==> config.mk <==
export PLATFORM = asap7
export DESIGN_NAME = usb_cmd_decoder
export DESIGN_NICKNAME = d
export VERILOG_FILES = /design/src/rtl/usb_cmd_pkg.sv /design/src/rtl/usb_cmd_tx_seq.sv /design/src/rtl/usb_cmd_decoder.sv
export SDC_FILE = /design/constraint.sdc
export NUM_CORES = 1
export LEC_CHECK = 0
export BUFFER_PORTS_ARGS = -buffer_cell BUFx2_ASAP7_75t_R
export CAP_MARGIN = 10
export CORE_MARGIN = 1
export CORE_UTILIZATION = 63
export CORNER = BC
export CTS_CLUSTER_SIZE = 8
export DETAILED_ROUTE_END_ITERATION = 10
export GPL_ROUTABILITY_DRIVEN = 0
export MAX_ROUTING_LAYER = M5
export PLACE_DENSITY = 0.92
export SYNTH_ARGS = -nofsm -noshare
export SYNTH_HDL_FRONTEND = slang
export SYNTH_SLANG_ARGS = --single-unit
==> constraint.sdc <==
# times in ps, capacitances in fF
create_clock -name iCLK -period 940 [get_ports iCLK]
set_input_delay 94 -clock iCLK [delete_from_list [all_inputs] [get_ports iCLK]]
set_output_delay 94 -clock iCLK [all_outputs]
set_load 1 [all_outputs]
==> src/rtl/usb_cmd_pkg.sv <==
// Shared constants and state encodings for the USB command decoder.
// Build option: USB_CMD_CHECKSUM_EN adds a trailing XOR checksum byte to every frame.
package usb_cmd_pkg;

    localparam logic [7:0] OP_WRITE = 8'h61;
    localparam logic [7:0] OP_READ  = 8'h62;
    localparam logic [7:0] OP_PING  = 8'h63;

    localparam logic [7:0] RSP_ACK       = 8'h06;
    localparam logic [7:0] RSP_NAK       = 8'h15;
    localparam logic [7:0] RSP_PING      = 8'hA5;
    localparam logic [7:0] RSP_CKSUM_ERR = 8'hEE;

`ifdef USB_CMD_CHECKSUM_EN
    localparam int FRAME_LEN = 5;
`else
    localparam int FRAME_LEN = 4;
`endif

    typedef enum logic [1:0] {
        COLLECT,
        EXEC,
        RD_WAIT,
        RESPOND
    } state_e;

    typedef enum logic [1:0] {
        TX_IDLE,
        TX_LOAD,
        TX_WAIT,
        TX_GAP
    } tx_state_e;

endpackage

==> src/rtl/usb_cmd_tx_seq.sv <==
// Walks a one- or two-byte response through the transport's start/done
// handshake, leaving start low for exactly one cycle between bytes.
//
// state   | meaning
// TX_IDLE | nothing to send; waits for go
// TX_LOAD | byte and start presented to the transport
// TX_WAIT | start held until the transport reports the byte sent
// TX_GAP  | start low one cycle; load second byte or report completion
module usb_cmd_tx_seq
    import usb_cmd_pkg::*;
(
    input  logic        clk_sys,
    input  logic        rst_b,
    input  logic        go,
    input  logic        two,
    input  logic [15:0] rsp,
    input  logic        tx_done,
    output logic [7:0]  tx_data,
    output logic        tx_start,
    output logic        cmpl
);

    tx_state_e   state_q, state_d;
    logic        start_q, start_d;
    logic [7:0]  data_q, data_d;
    logic        second_q, second_d;

    // State and output registers
    always_ff @(posedge clk_sys or negedge rst_b) begin
        if (!rst_b) begin
            state_q  <= TX_IDLE;
            start_q  <= 1'b0;
            data_q   <= 8'h00;
            second_q <= 1'b0;
        end else begin
            state_q  <= state_d;
            start_q  <= start_d;
            data_q   <= data_d;
            second_q <= second_d;
        end
    end

    // Handshake sequencing; start is registered so it changes only on state entry
    always_comb begin
        state_d  = state_q;
        start_d  = start_q;
        data_d   = data_q;
        second_d = second_q;
        cmpl     = 1'b0;
        case (state_q)
            TX_IDLE: begin
                if (go) begin
                    state_d  = TX_LOAD;
                    start_d  = 1'b1;
                    data_d   = rsp[15:8];
                    second_d = 1'b0;
                end
            end
            TX_LOAD: state_d = TX_WAIT;
            TX_WAIT: begin
                if (tx_done) begin
                    state_d = TX_GAP;
                    start_d = 1'b0;
                end
            end
            TX_GAP: begin
                if (two && !second_q) begin
                    state_d  = TX_LOAD;
                    start_d  = 1'b1;
                    data_d   = rsp[7:0];
                    second_d = 1'b1;
                end else begin
                    state_d = TX_IDLE;
                    cmpl    = 1'b1;
                end
            end
            default: state_d = TX_IDLE;
        endcase
    end

    assign tx_data  = data_q;
    assign tx_start = start_q;

endmodule

==> src/rtl/usb_cmd_decoder.sv <==
// Command layer above the USB/JTAG byte link: frames bytes, runs register
// write/read/ping and hands the response to the transmit sequencer.
// Build option: USB_CMD_CHECKSUM_EN (5-byte frames, XOR checksum in the last byte).
//
// state   | meaning
// COLLECT | gathering frame bytes, inter-byte timeout armed once a frame starts
// EXEC    | one-cycle register strobe and response selection
// RD_WAIT | capture register read data into the response buffer
// RESPOND | transmit sequencer busy with the response
module usb_cmd_decoder
    import usb_cmd_pkg::*;
#(
    parameter int TIMEOUT_CYC = 2_500_000
) (
    input  logic        iCLK,
    input  logic        iRST_n,
    input  logic [7:0]  iRxD_DATA,
    input  logic        iRxD_Ready,
    output logic [7:0]  oTxD_DATA,
    output logic        oTxD_Start,
    input  logic        iTxD_Done,
    output logic [7:0]  oREG_ADDR,
    output logic [15:0] oREG_WDATA,
    output logic        oREG_WE,
    output logic        oREG_RE,
    input  logic [15:0] iREG_RDATA,
    output logic        oBusy,
    output logic [7:0]  oErr_Cnt
);

    localparam int              CNT_W    = $clog2(TIMEOUT_CYC + 1);
    localparam logic [CNT_W-1:0] TMO_LOAD = CNT_W'(TIMEOUT_CYC - 1);
    localparam logic [2:0]      LAST_IDX = 3'(FRAME_LEN - 1);

    state_e                     state_q, state_d;
    logic [2:0]                 idx_q, idx_d;
    logic [FRAME_LEN-1:0][7:0]  frm_q, frm_d;
    logic [CNT_W-1:0]           tmo_q, tmo_d;
    logic [15:0]                resp_q, resp_d;
    logic                       two_q, two_d;
    logic                       tx_go_q, tx_go_d;
    logic [7:0]                 err_q, err_d;
    logic [8:0]                 err_sum;
    logic                       reg_we, reg_re, drop, frame_err, tmo_hit;
    logic                       cks_ok, tx_cmpl;

`ifdef USB_CMD_CHECKSUM_EN
    assign cks_ok = (frm_q[4] == (frm_q[0] ^ frm_q[1] ^ frm_q[2] ^ frm_q[3]));
`else
    assign cks_ok = 1'b1;
`endif

    // State, frame buffer, timeout counter and error counter registers
    always_ff @(posedge iCLK or negedge iRST_n) begin
        if (!iRST_n) begin
            state_q <= COLLECT;
            idx_q   <= 3'd0;
            frm_q   <= '0;
            tmo_q   <= TMO_LOAD;
            resp_q  <= 16'h0000;
            two_q   <= 1'b0;
            tx_go_q <= 1'b0;
            err_q   <= 8'h00;
        end else begin
            state_q <= state_d;
            idx_q   <= idx_d;
            frm_q   <= frm_d;
            tmo_q   <= tmo_d;
            resp_q  <= resp_d;
            two_q   <= two_d;
            tx_go_q <= tx_go_d;
            err_q   <= err_d;
        end
    end

    // Frame collection, command execution and response selection
    always_comb begin
        state_d   = state_q;
        idx_d     = idx_q;
        frm_d     = frm_q;
        tmo_d     = tmo_q;
        resp_d    = resp_q;
        two_d     = two_q;
        tx_go_d   = 1'b0;
        reg_we    = 1'b0;
        reg_re    = 1'b0;
        frame_err = 1'b0;
        tmo_hit   = 1'b0;
        case (state_q)
            COLLECT: begin
                // An arriving byte takes priority over an expiring timeout
                if (iRxD_Ready) begin
                    for (int i = 0; i < FRAME_LEN; i++) begin
                        if (idx_q == 3'(i)) frm_d[i] = iRxD_DATA;
                    end
                    tmo_d = TMO_LOAD;
                    if (idx_q == LAST_IDX) begin
                        idx_d   = 3'd0;
                        state_d = EXEC;
                    end else begin
                        idx_d = idx_q + 3'd1;
                    end
                end else if (idx_q != 3'd0) begin
                    if (tmo_q == '0) begin
                        tmo_hit = 1'b1;
                        idx_d   = 3'd0;
                        tmo_d   = TMO_LOAD;
                    end else begin
                        tmo_d = tmo_q - CNT_W'(1);
                    end
                end
            end
            EXEC: begin
                state_d = RESPOND;
                tx_go_d = 1'b1;
                two_d   = 1'b0;
                if (!cks_ok) begin
                    resp_d    = {RSP_CKSUM_ERR, 8'h00};
                    frame_err = 1'b1;
                end else begin
                    case (frm_q[0])
                        OP_WRITE: begin
                            reg_we = 1'b1;
                            resp_d = {RSP_ACK, 8'h00};
                        end
                        OP_READ: begin
                            reg_re  = 1'b1;
                            state_d = RD_WAIT;
                            tx_go_d = 1'b0;
                        end
                        OP_PING: resp_d = {RSP_PING, 8'h00};
                        default: begin
                            resp_d    = {RSP_NAK, 8'h00};
                            frame_err = 1'b1;
                        end
                    endcase
                end
            end
            RD_WAIT: begin
                resp_d  = iREG_RDATA;
                two_d   = 1'b1;
                tx_go_d = 1'b1;
                state_d = RESPOND;
            end
            RESPOND: begin
                if (tx_cmpl) state_d = COLLECT;
            end
            default: state_d = COLLECT;
        endcase
    end

    // Dropped-frame counter; a stray byte and a frame error can land in the same cycle
    always_comb begin
        drop    = iRxD_Ready && (state_q != COLLECT);
        err_sum = {1'b0, err_q} + {8'd0, drop} + {8'd0, frame_err} + {8'd0, tmo_hit};
        err_d   = err_sum[8] ? 8'hFF : err_sum[7:0];
    end

    usb_cmd_tx_seq u_tx_seq (
        .clk_sys  (iCLK),
        .rst_b    (iRST_n),
        .go       (tx_go_q),
        .two      (two_q),
        .rsp      (resp_q),
        .tx_done  (iTxD_Done),
        .tx_data  (oTxD_DATA),
        .tx_start (oTxD_Start),
        .cmpl     (tx_cmpl)
    );

    assign oREG_ADDR  = frm_q[1];
    assign oREG_WDATA = {frm_q[2], frm_q[3]};
    assign oREG_WE    = reg_we;
    assign oREG_RE    = reg_re;
    assign oBusy      = (state_q != COLLECT);
    assign oErr_Cnt   = err_q;

endmodule
==> results.ini, run 1 <==
[job]
drv_cap=0

[critical_path]
ff2ff_path_depth=11
path_cells=NAND2x2 -> OR3x1 -> OR3x1 -> FAx1 -> NAND2x1 -> FAx1 -> INVx1 -> OR3x1 -> OR3x1 -> OR3x1 -> NAND2x1
cp_max_fo=18
required_ps=976
crit_arrival_ps=424
cp-end-kind=register
r2r_setup_slack_ps=552
path_delay_family=simple AND/OR/NAND/NOR gates
rr_endpoint=oErr_Cnt[4]
start_kind=register
cpPeakStageDelay_ps=91
critPathSlowestCell=DFFASRHQNx1
crit_buf_inv=1
path_class=register to register
cpMostUsedCell=OR3x1
reg2reg_from=state_q[0]

[final_layout]
num_antenna_cells=0
drive_above_1_share=0.259
syn2layout_area_growth_pct=13.6
fin_cells=704
layout_common_cells=97 x DFFASRHQNx1, 97 x TIEHIx1, 84 x INVx1, 84 x BUFx2, 52 x AO21x1
nNetsFinal=651

[place]
dp.cells=688
numPortBuffers=71
hpwl_um=870
pre_cts_slack_ps=553

[drt]
routedWlPerCell_um=1.69
via_count=4638
wl_m4_um=130
via_per_inst=6.59
drtIter0Drc=150
postRouteAntennaNets=0
drt_pass1_iterations=4
wl_m3_um=615
drc=0
wl_m2_um=402
wirelength_mm=1.19

[synth]
synth.cell_area_sq_um=71.0
synth-seq-cells=97
ys_seq_area_frac=0.518
ys_warn_count=1
netlist-cell-type-count=40
synthCells=485
syn-mean-instance-area_sq_um=0.146

[sta]
finalCritPeriodShare=0.413
period_needed_ps=388
timing.fmax_ghz=2.57
slew_headroom=0.511
hold_viol=0
skew_ps=4.82
finalWorstSetupSlack_ps=552
worstMarginPinSlew_ps=157
final-setup-viol-count=0
setup_tns_ps=0
rsz0062_at_grt=no
drv_slew=0

[hold_path]
hold_path_depth=1
min_path_type=register to register
hold_path_startpoint=u_tx_seq.tx_start
hold_path_end=u_tx_seq.tx_start

[global_routing]
grt_usage=0.122
first_global_vias=4428
grt_max_degree=58
grt_pass1_wl_mm=2.00
grt_overflow=0

[cts]
tritoncts=done
root_buffer=BUFx2
cts.sinks=97
clk_pin_slew_ps=33
cts_hold_buf=0
cts.repair.resized=0
cts_buffers=9
worst_skew_pair.late_latency_ps=49
postCtsSetupRepairBufs=0
cts_buffer_depth=2
htree_levels=3

[die]
die_h_um=12.6
fp.dieW_um=12.6
die-area_sq_um=159
num_rows=39
pin_count=72
core_area_sq_um=111
start_util=0.637

[pwr]
p_leak_nw=36.9
peakVddDrop_mv=4.00
swShare=0.363
finalPower_w=0.000620
power.internal_w=0.000395
power.density_nw_per_um2=7700
pwr-share-seq=0.466
power_frac_comb=0.412
clock_power_share=0.122
p_sw_w=0.000225

[run_status]
outcome=finished, final reports clean

how the worst max path moves through the flow:
stage               depth (start not counted)  startpoint           to  slack, ps
floorplan                                  12    tmo_q[0]  oErr_Cnt[2]        586
CTS                                        11  state_q[0]  oErr_Cnt[4]        554
global placement                           11  iRxD_Ready  oErr_Cnt[4]        561
global route                               11  state_q[0]  oErr_Cnt[4]        540
finish                                     11  state_q[0]  oErr_Cnt[4]        552
detailed placement                         11  iRxD_Ready  oErr_Cnt[4]        553
sequential cells by signal (all words and copies together), names as in the netlist:
signal             flops
tx_go_q                1
tmo_q                 22
resp_q                16
u_tx_seq.state_q       2
u_tx_seq.tx_data       8
idx_q                  3
oErr_Cnt               8
u_tx_seq.second_q      1
u_tx_seq.tx_start      1
two_q                  1
oREG_WDATA            16
state_q                2
oREG_ADDR              8
frm_q                  8
power groups by stage:
stage	clock network (W)	registers, W	logic (W)
floorplan	0	0.000282	0.000229
global placement	0	0.000292	0.000250
detailed placement	0	0.000294	0.000255
CTS	0.0000764	0.000289	0.000256
global route	0.0000812	0.000293	0.000271
finish	0.0000754	0.000289	0.000256
Yosys cell counts (all sizes together):
| cell type | n | area [sq um] |
|---|---|---|
| AND5 | 6 | 0.875 |
| AO22 | 1 | 0.131 |
| OAI21 | 4 | 0.467 |
| AOI21 | 5 | 0.583 |
| BUF | 43 | 3.44 |
| NOR3 | 1 | 0.160 |
| OA21 | 8 | 0.816 |
| TIEHI | 1 | 0.0437 |
| FA | 2 | 0.408 |
| MAJ | 1 | 0.131 |
| OA22 | 1 | 0.146 |
| AO21 | 53 | 4.65 |
| NOR2 | 40 | 3.50 |
| DFFASRHQN | 97 | 36.8 |
| OR3 | 7 | 0.612 |
| OR5 | 1 | 0.117 |
| NAND3 | 1 | 0.160 |
| NAND2 | 24 | 2.16 |
| OAI22 | 1 | 0.146 |
| OR2 | 11 | 0.962 |
| OA211 | 8 | 0.933 |
| AND4 | 22 | 2.36 |
| AND2 | 17 | 1.60 |
| XOR2 | 2 | 0.321 |
| XNOR2 | 15 | 2.43 |
| INV | 84 | 3.67 |
| AOI221 | 1 | 0.204 |
| AND3 | 13 | 1.25 |
| AO221 | 5 | 0.744 |
| AO32 | 10 | 1.17 |
per-stage QoR:
step,hold slack [ps],instance area [sq um],util
after floorplan,37.1,75.2,-
after global placement,38.5,79.3,0.711
after detailed placement,38.9,79.3,0.711
after CTS,38.7,80.6,0.723
after global routing,39.9,80.6,0.723
final,38.6,80.6,0.723
layer usage:
| metal | vias to the layer above | track usage | share of wire |
|---|---|---|---|
| M1 | 1726 | - | - |
| M2 | 2509 | 0.213 | 0.34 |
| M3 | 350 | 0.195 | 0.52 |
| M4 | 53 | 0.0190 | 0.11 |
| M5 | 0 | 0.0319 | 0.034 |
| M6 | 0 | - | 0 |
| M7 | - | - | 0 |
cell families after synthesis:
kind of cell,share of synthesized area
buf+inv,0.100
compound gates,0.141
fa+ha+maj,0.00760
other cells,0.000616
flops,0.518
simple gates,0.194
xor+xnor,0.0388
area by class of cell:
class                           instances  area [sq um]
Timing Repair Buffer                   72          5.26
Fill cell                             503          30.9
Multi-Input combinational cell        260          27.0
Sequential cell                        97          36.8
Inverter                               84          3.67
Tie cell                               97          4.24
Clock buffer                           14          1.18
Clock inverter                          2         0.146
Tap cell                               78          2.27
(Power assumes the default switching activity.)
==> run 2: changes to the inputs <==
--- a/config.mk
+++ b/config.mk
@@ -8,13 +8,13 @@
 export BUFFER_PORTS_ARGS = -buffer_cell BUFx2_ASAP7_75t_R
 export CAP_MARGIN = 10
 export CORE_MARGIN = 1
-export CORE_UTILIZATION = 63
+export CORE_UTILIZATION = 58
 export CORNER = BC
 export CTS_CLUSTER_SIZE = 8
 export DETAILED_ROUTE_END_ITERATION = 10
 export GPL_ROUTABILITY_DRIVEN = 0
 export MAX_ROUTING_LAYER = M5
-export PLACE_DENSITY = 0.92
+export PLACE_DENSITY = 0.86
 export SYNTH_ARGS = -nofsm -noshare
 export SYNTH_HDL_FRONTEND = slang
 export SYNTH_SLANG_ARGS = --single-unit
==> constraint.sdc (replaced) <==
# times in ps, capacitances in fF
create_clock -name iCLK -period 405 [get_ports iCLK]
set_input_delay 40.5 -clock iCLK [delete_from_list [all_inputs] [get_ports iCLK]]
set_output_delay 40.5 -clock iCLK [all_outputs]
set_load 1 [all_outputs]
==> run 2 against run 1 <==
Routed wire length increased by 0.42%. First-iteration DRC count is 27% higher. Sequential share of layout area decreased by 0.50 points. Clock power rose to 3.1 times the previous value. Highest routed layer unchanged. Via count decreased by 2.4%. Final cell count increased by 0.43%. Die area grew 7.2%. Critical endpoint is now oErr_Cnt[2]. Clock skew down 1.5 ps. Non-clock buffer count rose by 1. Hold slack got worse by 33 ps. Sequential power up 130%. Combinational power increased by 140%.
==> results.ini, run 2 (synthesis results as in run 1) <==
[die]
start_util=0.597  ; -0.0403
die_h_um=13.1  ; +3.6%
pin_count=72  ; unchanged
die-area_sq_um=171  ; +7.2%
num_rows=40  ; +2.6%
fp.dieW_um=13.1  ; +3.6%
core_area_sq_um=119  ; +6.8%

[drt]
routedWlPerCell_um=1.69  ; about the same
postRouteAntennaNets=0  ; unchanged
drtIter0Drc=190  ; +27%
drt_pass1_iterations=3  ; -1
drc=0  ; unchanged
via_count=4529  ; -2.4%
via_per_inst=6.41  ; -2.8%
wirelength_mm=1.19  ; +0.42%

[critical_path]
critPathSlowestCell=DFFASRHQNx1
start_kind=register
cp-end-kind=register
path_class=register to register
cpMostUsedCell=OR3x1
cp_max_fo=8  ; -10
r2r_setup_slack_ps=27  ; -524 ps
crit_arrival_ps=413  ; -11 ps
path_cells=AND4x2 -> AND5x1 -> INVx1 -> OR3x1 -> FAx1 -> NAND2x1 -> FAx1 -> INVx1 -> OR3x1 -> OR3x1 -> OR3x1 -> NAND2x1
cpPeakStageDelay_ps=57  ; -35 ps
required_ps=440  ; -535 ps

[sta]
timing.fmax_ghz=2.65  ; +2.9%
drv_slew=0  ; unchanged
hold_viol=0  ; unchanged
finalCritPeriodShare=0.932  ; +0.519
setup_tns_ps=0  ; unchanged
worstMarginPinSlew_ps=235  ; +78.2 ps
period_needed_ps=378  ; -10.9 ps
rsz0062_at_grt=no
skew_ps=3.36  ; -1.46 ps
final-setup-viol-count=0  ; unchanged
slew_headroom=0.266  ; -0.244

[final_layout]
nNetsFinal=652  ; +0.15%
syn2layout_area_growth_pct=14.8
num_antenna_cells=0  ; unchanged
top_register=tmo_q
layout_common_cells=97 x DFFASRHQNx1, 97 x TIEHIx1, 84 x INVx1
fill_cells=591  ; +17%
fin_cells=707  ; +0.43%
largest_reg_flops=22  ; unchanged
drive_above_1_share=0.260  ; +0.00118

[cts]
cts_buffer_depth=2  ; unchanged
cts_hold_buf=0  ; unchanged
worst_skew_pair.late_latency_ps=48  ; about the same
tritoncts=done
cts.sinks=97  ; unchanged
clk_pin_slew_ps=21  ; -12 ps
cts_buffers=9  ; unchanged
htree_levels=3  ; unchanged
postCtsSetupRepairBufs=0  ; unchanged
cts.repair.resized=0  ; unchanged
root_buffer=BUFx4

[global_routing]
grt_overflow=0  ; unchanged
grt_usage=0.115  ; -0.00673
grt_pass1_wl_mm=1.94  ; -2.7%
first_global_vias=4286  ; -3.2%
grt_max_degree=63  ; +8.6%

[place]
dp.cells=691  ; +0.44%
numPortBuffers=71  ; unchanged
hpwl_um=872  ; +0.23%

[pwr]
power.density_nw_per_um2=18400  ; +140%
peakVddDrop_mv=9.84  ; +150%
p_leak_nw=37.8  ; +2.4%

[hold_path]
min_path_type=input port to register

[run_status]
outcome=finished, final reports clean

[job]
drv_cap=0  ; unchanged

==> run 2: changes by cell type in the layout (fill, tap and decap cells not counted), sizes merged <==
cell  before  now
BUF       86   87
==> run 2: path summary, 6_finish.rpt <==
| path | startpoint | end | depth (start not counted) |
|---|---|---|---|
| min in group asynchronous | iRST_n | tmo_q[6] | 1 |
| setup / recovery | tmo_q[0] | oErr_Cnt[2] | 12 |
| setup reg to reg | tmo_q[0] | oErr_Cnt[2] | 12 |
| max in group asynchronous | iRST_n | oREG_ADDR[4] | 2 |
| hold / removal | iREG_RDATA[11] | resp_q[11] | 2 |
| hold reg to reg | u_tx_seq.tx_start | u_tx_seq.tx_start | 1 |
==> run 2: worst max-delay path, delay by kind of cell, from the launching register on <==
kind,cells,cell delay [ps]
flops,1,57
fa+ha+maj,2,69
buf+inv,2,17
simple gates,8,219
==> run 2: power by group <==
part	total (W)	switching, W	internal (W)
logic	0.000604	0.000292	0.000312
clock network	0.000235	0.000119	0.000116
registers	0.000662	0.000117	0.000545
==> run 2: per-layer routing <==
| layer | share of wire | up-vias | wire length, um | global-route usage |
|---|---|---|---|---|
| M1 | - | 1728 | - | - |
| M2 | 0.35 | 2465 | 422 | 0.200 |
| M3 | 0.50 | 279 | 596 | 0.181 |
| M4 | 0.11 | 57 | 129 | 0.0217 |
| M5 | 0.036 | 0 | 43 | 0.0312 |
| M6 | 0 | 0 | 0 | - |
| M7 | 0 | - | 0 | - |
==> run 2: layout make-up <==
type	instances	area [sq um]	share of cell area
sequential	97	36.8	0.451
multi-input combinational	260	27.0	0.332
timing repair buffer	73	5.41	0.0664
tie	97	4.24	0.0521
inverter	84	3.67	0.0451
tap	80	2.33	0.0286
clock buffer	14	1.81	0.0222
clock inverter	2	0.204	0.00250
==> run 2: metrics by stage <==
step	setup WS [ps]	area, sq um	total power (W)	util	hold slack [ps]
finish	27.5	81.5	0.00150	0.685	5.90
CTS	29.1	81.5	0.00151	0.685	4.79
detailed placement	32.3	79.5	0.00128	0.668	38.9
global route	14.5	81.5	0.00156	0.685	3.70
floorplan	50.8	75.2	0.00119	-	14.7
global placement	38.4	79.5	0.00126	0.668	38.5
==> run 3: changes to the inputs <==
--- a/config.mk
+++ b/config.mk
@@ -8,13 +8,13 @@
 export BUFFER_PORTS_ARGS = -buffer_cell BUFx2_ASAP7_75t_R
 export CAP_MARGIN = 10
 export CORE_MARGIN = 1
-export CORE_UTILIZATION = 58
+export CORE_UTILIZATION = 53
 export CORNER = BC
 export CTS_CLUSTER_SIZE = 8
 export DETAILED_ROUTE_END_ITERATION = 10
 export GPL_ROUTABILITY_DRIVEN = 0
 export MAX_ROUTING_LAYER = M5
-export PLACE_DENSITY = 0.86
+export PLACE_DENSITY = 0.83
 export SYNTH_ARGS = -nofsm -noshare
 export SYNTH_HDL_FRONTEND = slang
 export SYNTH_SLANG_ARGS = --single-unit
==> constraint.sdc (replaced) <==
# times in ps, capacitances in fF
create_clock -name iCLK -period 325 [get_ports iCLK]
set_input_delay 32.5 -clock iCLK [delete_from_list [all_inputs] [get_ports iCLK]]
set_output_delay 32.5 -clock iCLK [all_outputs]
set_load 1 [all_outputs]
==> run 3 against run 2 <==
Combinational power grew 34%. Die area is 8.0% higher. Cell area up 6.0%. Hold slack worse by 0.78 ps. Highest routed layer unchanged. The run now ends with negative setup slack unresolved. First-iteration DRC count shrank 53%. Largest power group unchanged. Utilization shrank 2.3 points. Clock power is 14% higher. Non-clock buffer count rose by 59.
==> results.ini, run 3 (synthesis results as in run 1) <==
[final_layout]
top_register=tmo_q
largest_reg_flops=22  ; unchanged
nNetsFinal=711  ; +9.0%
syn2layout_area_growth_pct=21.7
fin_cells=770  ; +8.9%
drive_above_1_share=0.327  ; +0.0666
num_antenna_cells=0  ; unchanged
layout_common_cells=97 x DFFASRHQNx1, 97 x TIEHIx1, 94 x BUFx2
fill_cells=600  ; +1.5%
final_util=0.662  ; -0.0227

[pwr]
p_sw_w=0.000678  ; +28%
pwr-share-seq=0.429  ; -0.012
peakVddDrop_mv=8.21  ; -17%
power_frac_comb=0.429  ; +0.027
swShare=0.358  ; +0.00635
power.internal_w=0.00121  ; +25%
clock_power_share=0.142  ; -0.015
p_leak_nw=42.7  ; +13%
finalPower_w=0.00189  ; +26%
power.density_nw_per_um2=21900  ; +19%

[drt]
via_per_inst=6.39  ; -0.32%
routedWlPerCell_um=1.67  ; -0.71%
via_count=4917  ; +8.6%
postRouteAntennaNets=0  ; unchanged
drt_pass1_iterations=4  ; +1
wirelength_mm=1.29  ; +8.1%
drc=0  ; unchanged
drtIter0Drc=90  ; -53%

[global_routing]
first_global_vias=4692  ; +9.5%
grt_overflow=0  ; unchanged
grt_usage=0.117  ; +0.00159
grt_max_degree=47  ; -25%
grt_pass1_wl_mm=2.12  ; +9.2%

[cts]
root_buffer=BUFx4
cts_buffer_depth=2  ; unchanged
cts_buffers=9  ; unchanged
worst_skew_pair.late_latency_ps=49  ; about the same
htree_levels=3  ; unchanged
tritoncts=done
clk_pin_slew_ps=22  ; about the same
cts.sinks=97  ; unchanged

[place]
hpwl_um=948  ; +8.7%
numPortBuffers=71  ; unchanged
dp.cells=726  ; +5.1%

[critical_path]
cp_max_fo=5  ; -3
crit_arrival_ps=364  ; -49 ps
path_class=register to register
critPathSlowestCell=DFFASRHQNx1
crit_buf_inv=3  ; +1
cp-end-kind=register
path_delay_family=simple AND/OR/NAND/NOR gates
path_cells=AND4x2 -> AND5x2 -> INVx1 -> OR3x1 -> FAx1 -> NAND2x1 -> FAx1 -> INVx1 -> OR3x1 -> OR3x2 -> BUFx6f -> NAND2x1 -> AND2x2
start_kind=register
cpPeakStageDelay_ps=46  ; -11 ps
required_ps=361  ; -80 ps

[sta]
timing.fmax_ghz=3.05  ; +15%
period_needed_ps=328  ; -49.3 ps
final-setup-viol-count=5  ; +5
drv_slew=0  ; unchanged
skew_ps=3.54  ; +0.185 ps
slew_headroom=0.448  ; +0.182
rsz0062_at_grt=yes
finalWorstSetupSlack_ps=-3.25  ; -30.7 ps
worstMarginPinSlew_ps=176  ; -58.3 ps
hold_viol=0  ; unchanged
finalCritPeriodShare=1.01  ; +0.0778

[hold_path]
min_path_type=input port to register

[die]
core_area_sq_um=130  ; +9.6%
die_h_um=13.6  ; +3.9%
num_rows=42  ; +5.0%
pin_count=72  ; unchanged
start_util=0.544  ; -0.0524
die-area_sq_um=184  ; +8.0%
fp.dieW_um=13.6  ; +3.9%

[run_status]
failed_checks=negative setup slack
outcome=finished, violations left

[job]
drv_cap=0  ; unchanged

==> run 3: layout make-up <==
class / count / area [sq um] / share of cell area
multi-input cells: 260 / 27.2 / 0.315
inverters: 84 / 3.67 / 0.0425
well taps: 84 / 2.45 / 0.0284
clock inverters: 5 / 0.437 / 0.00506
repair buffers: 132 / 10.2 / 0.119
tie cells: 97 / 4.24 / 0.0491
flip-flops and latches: 97 / 36.8 / 0.426
clock buffers: 11 / 1.33 / 0.0154
==> run 3: power groups by stage <==
stage                     sequential, W  clock [W]  combinational (W)
after global routing           0.000822   0.000284           0.000856
after global placement         0.000820          0           0.000784
final                          0.000812   0.000268           0.000812
after floorplan                0.000816          0           0.000663
after detailed placement       0.000825          0           0.000798
after CTS                      0.000812   0.000270           0.000811
==> run 3: metal layers <==
layer  up-vias  routed length, um  GRT usage
M1        1845                  -          -
M2        2689                407      0.187
M3         323                678      0.194
M4          60                139     0.0193
M5           0                 63     0.0354
M6           0                  0          -
M7           -                  0          -
==> run 3: worst reg2reg max path, delay by kind of cell (launching register included) <==
kind                     cells  stage delay, ps
adder cells (fa/ha/maj)      2              63
buffers and inverters        3              32
flip-flops                   1              46
AND/OR/NAND/NOR              8             175
==> run 3: worst paths after layout <==
check | startpoint | end | slack (ps) | cells after the start
max | tmo_q[7] | oErr_Cnt[6] | -3 | 13
min | iREG_RDATA[10] | resp_q[10] | 5 | 4
min reg2reg | u_tx_seq.tx_start | u_tx_seq.tx_start | 38 | 1
max reg2reg | tmo_q[7] | oErr_Cnt[6] | -3 | 13
min in group asynchronous | iRST_n | oErr_Cnt[0] | 9 | 1
max in group asynchronous | iRST_n | resp_q[14] | 225 | 2
==> run 3: through the flow <==
step	cell area, sq um	TNS [ps]	setup WS (ps)	hold slack, ps
after floorplan	75.2	-136	-25.0	6.71
after global placement	82.3	-6.42	-3.22	38.2
after detailed placement	82.3	-24.2	-6.99	38.5
after CTS	86.2	-32.7	-6.75	4.10
after global routing	86.4	-106	-15.1	3.94
final	86.4	-12.6	-3.25	5.12
==> run 3: timing repair <==
| item | CTS | global route |
|---|---|---|
| hold buffers | 23 | 0 |
| endpoints found under the hold margin | 42 | 0 |
| setup endpoints to repair | 6 | 8 |
| pin swaps | 10 | 3 |
| setup buffers | 3 | 2 |
| gates resized for setup | 1 | 0 |
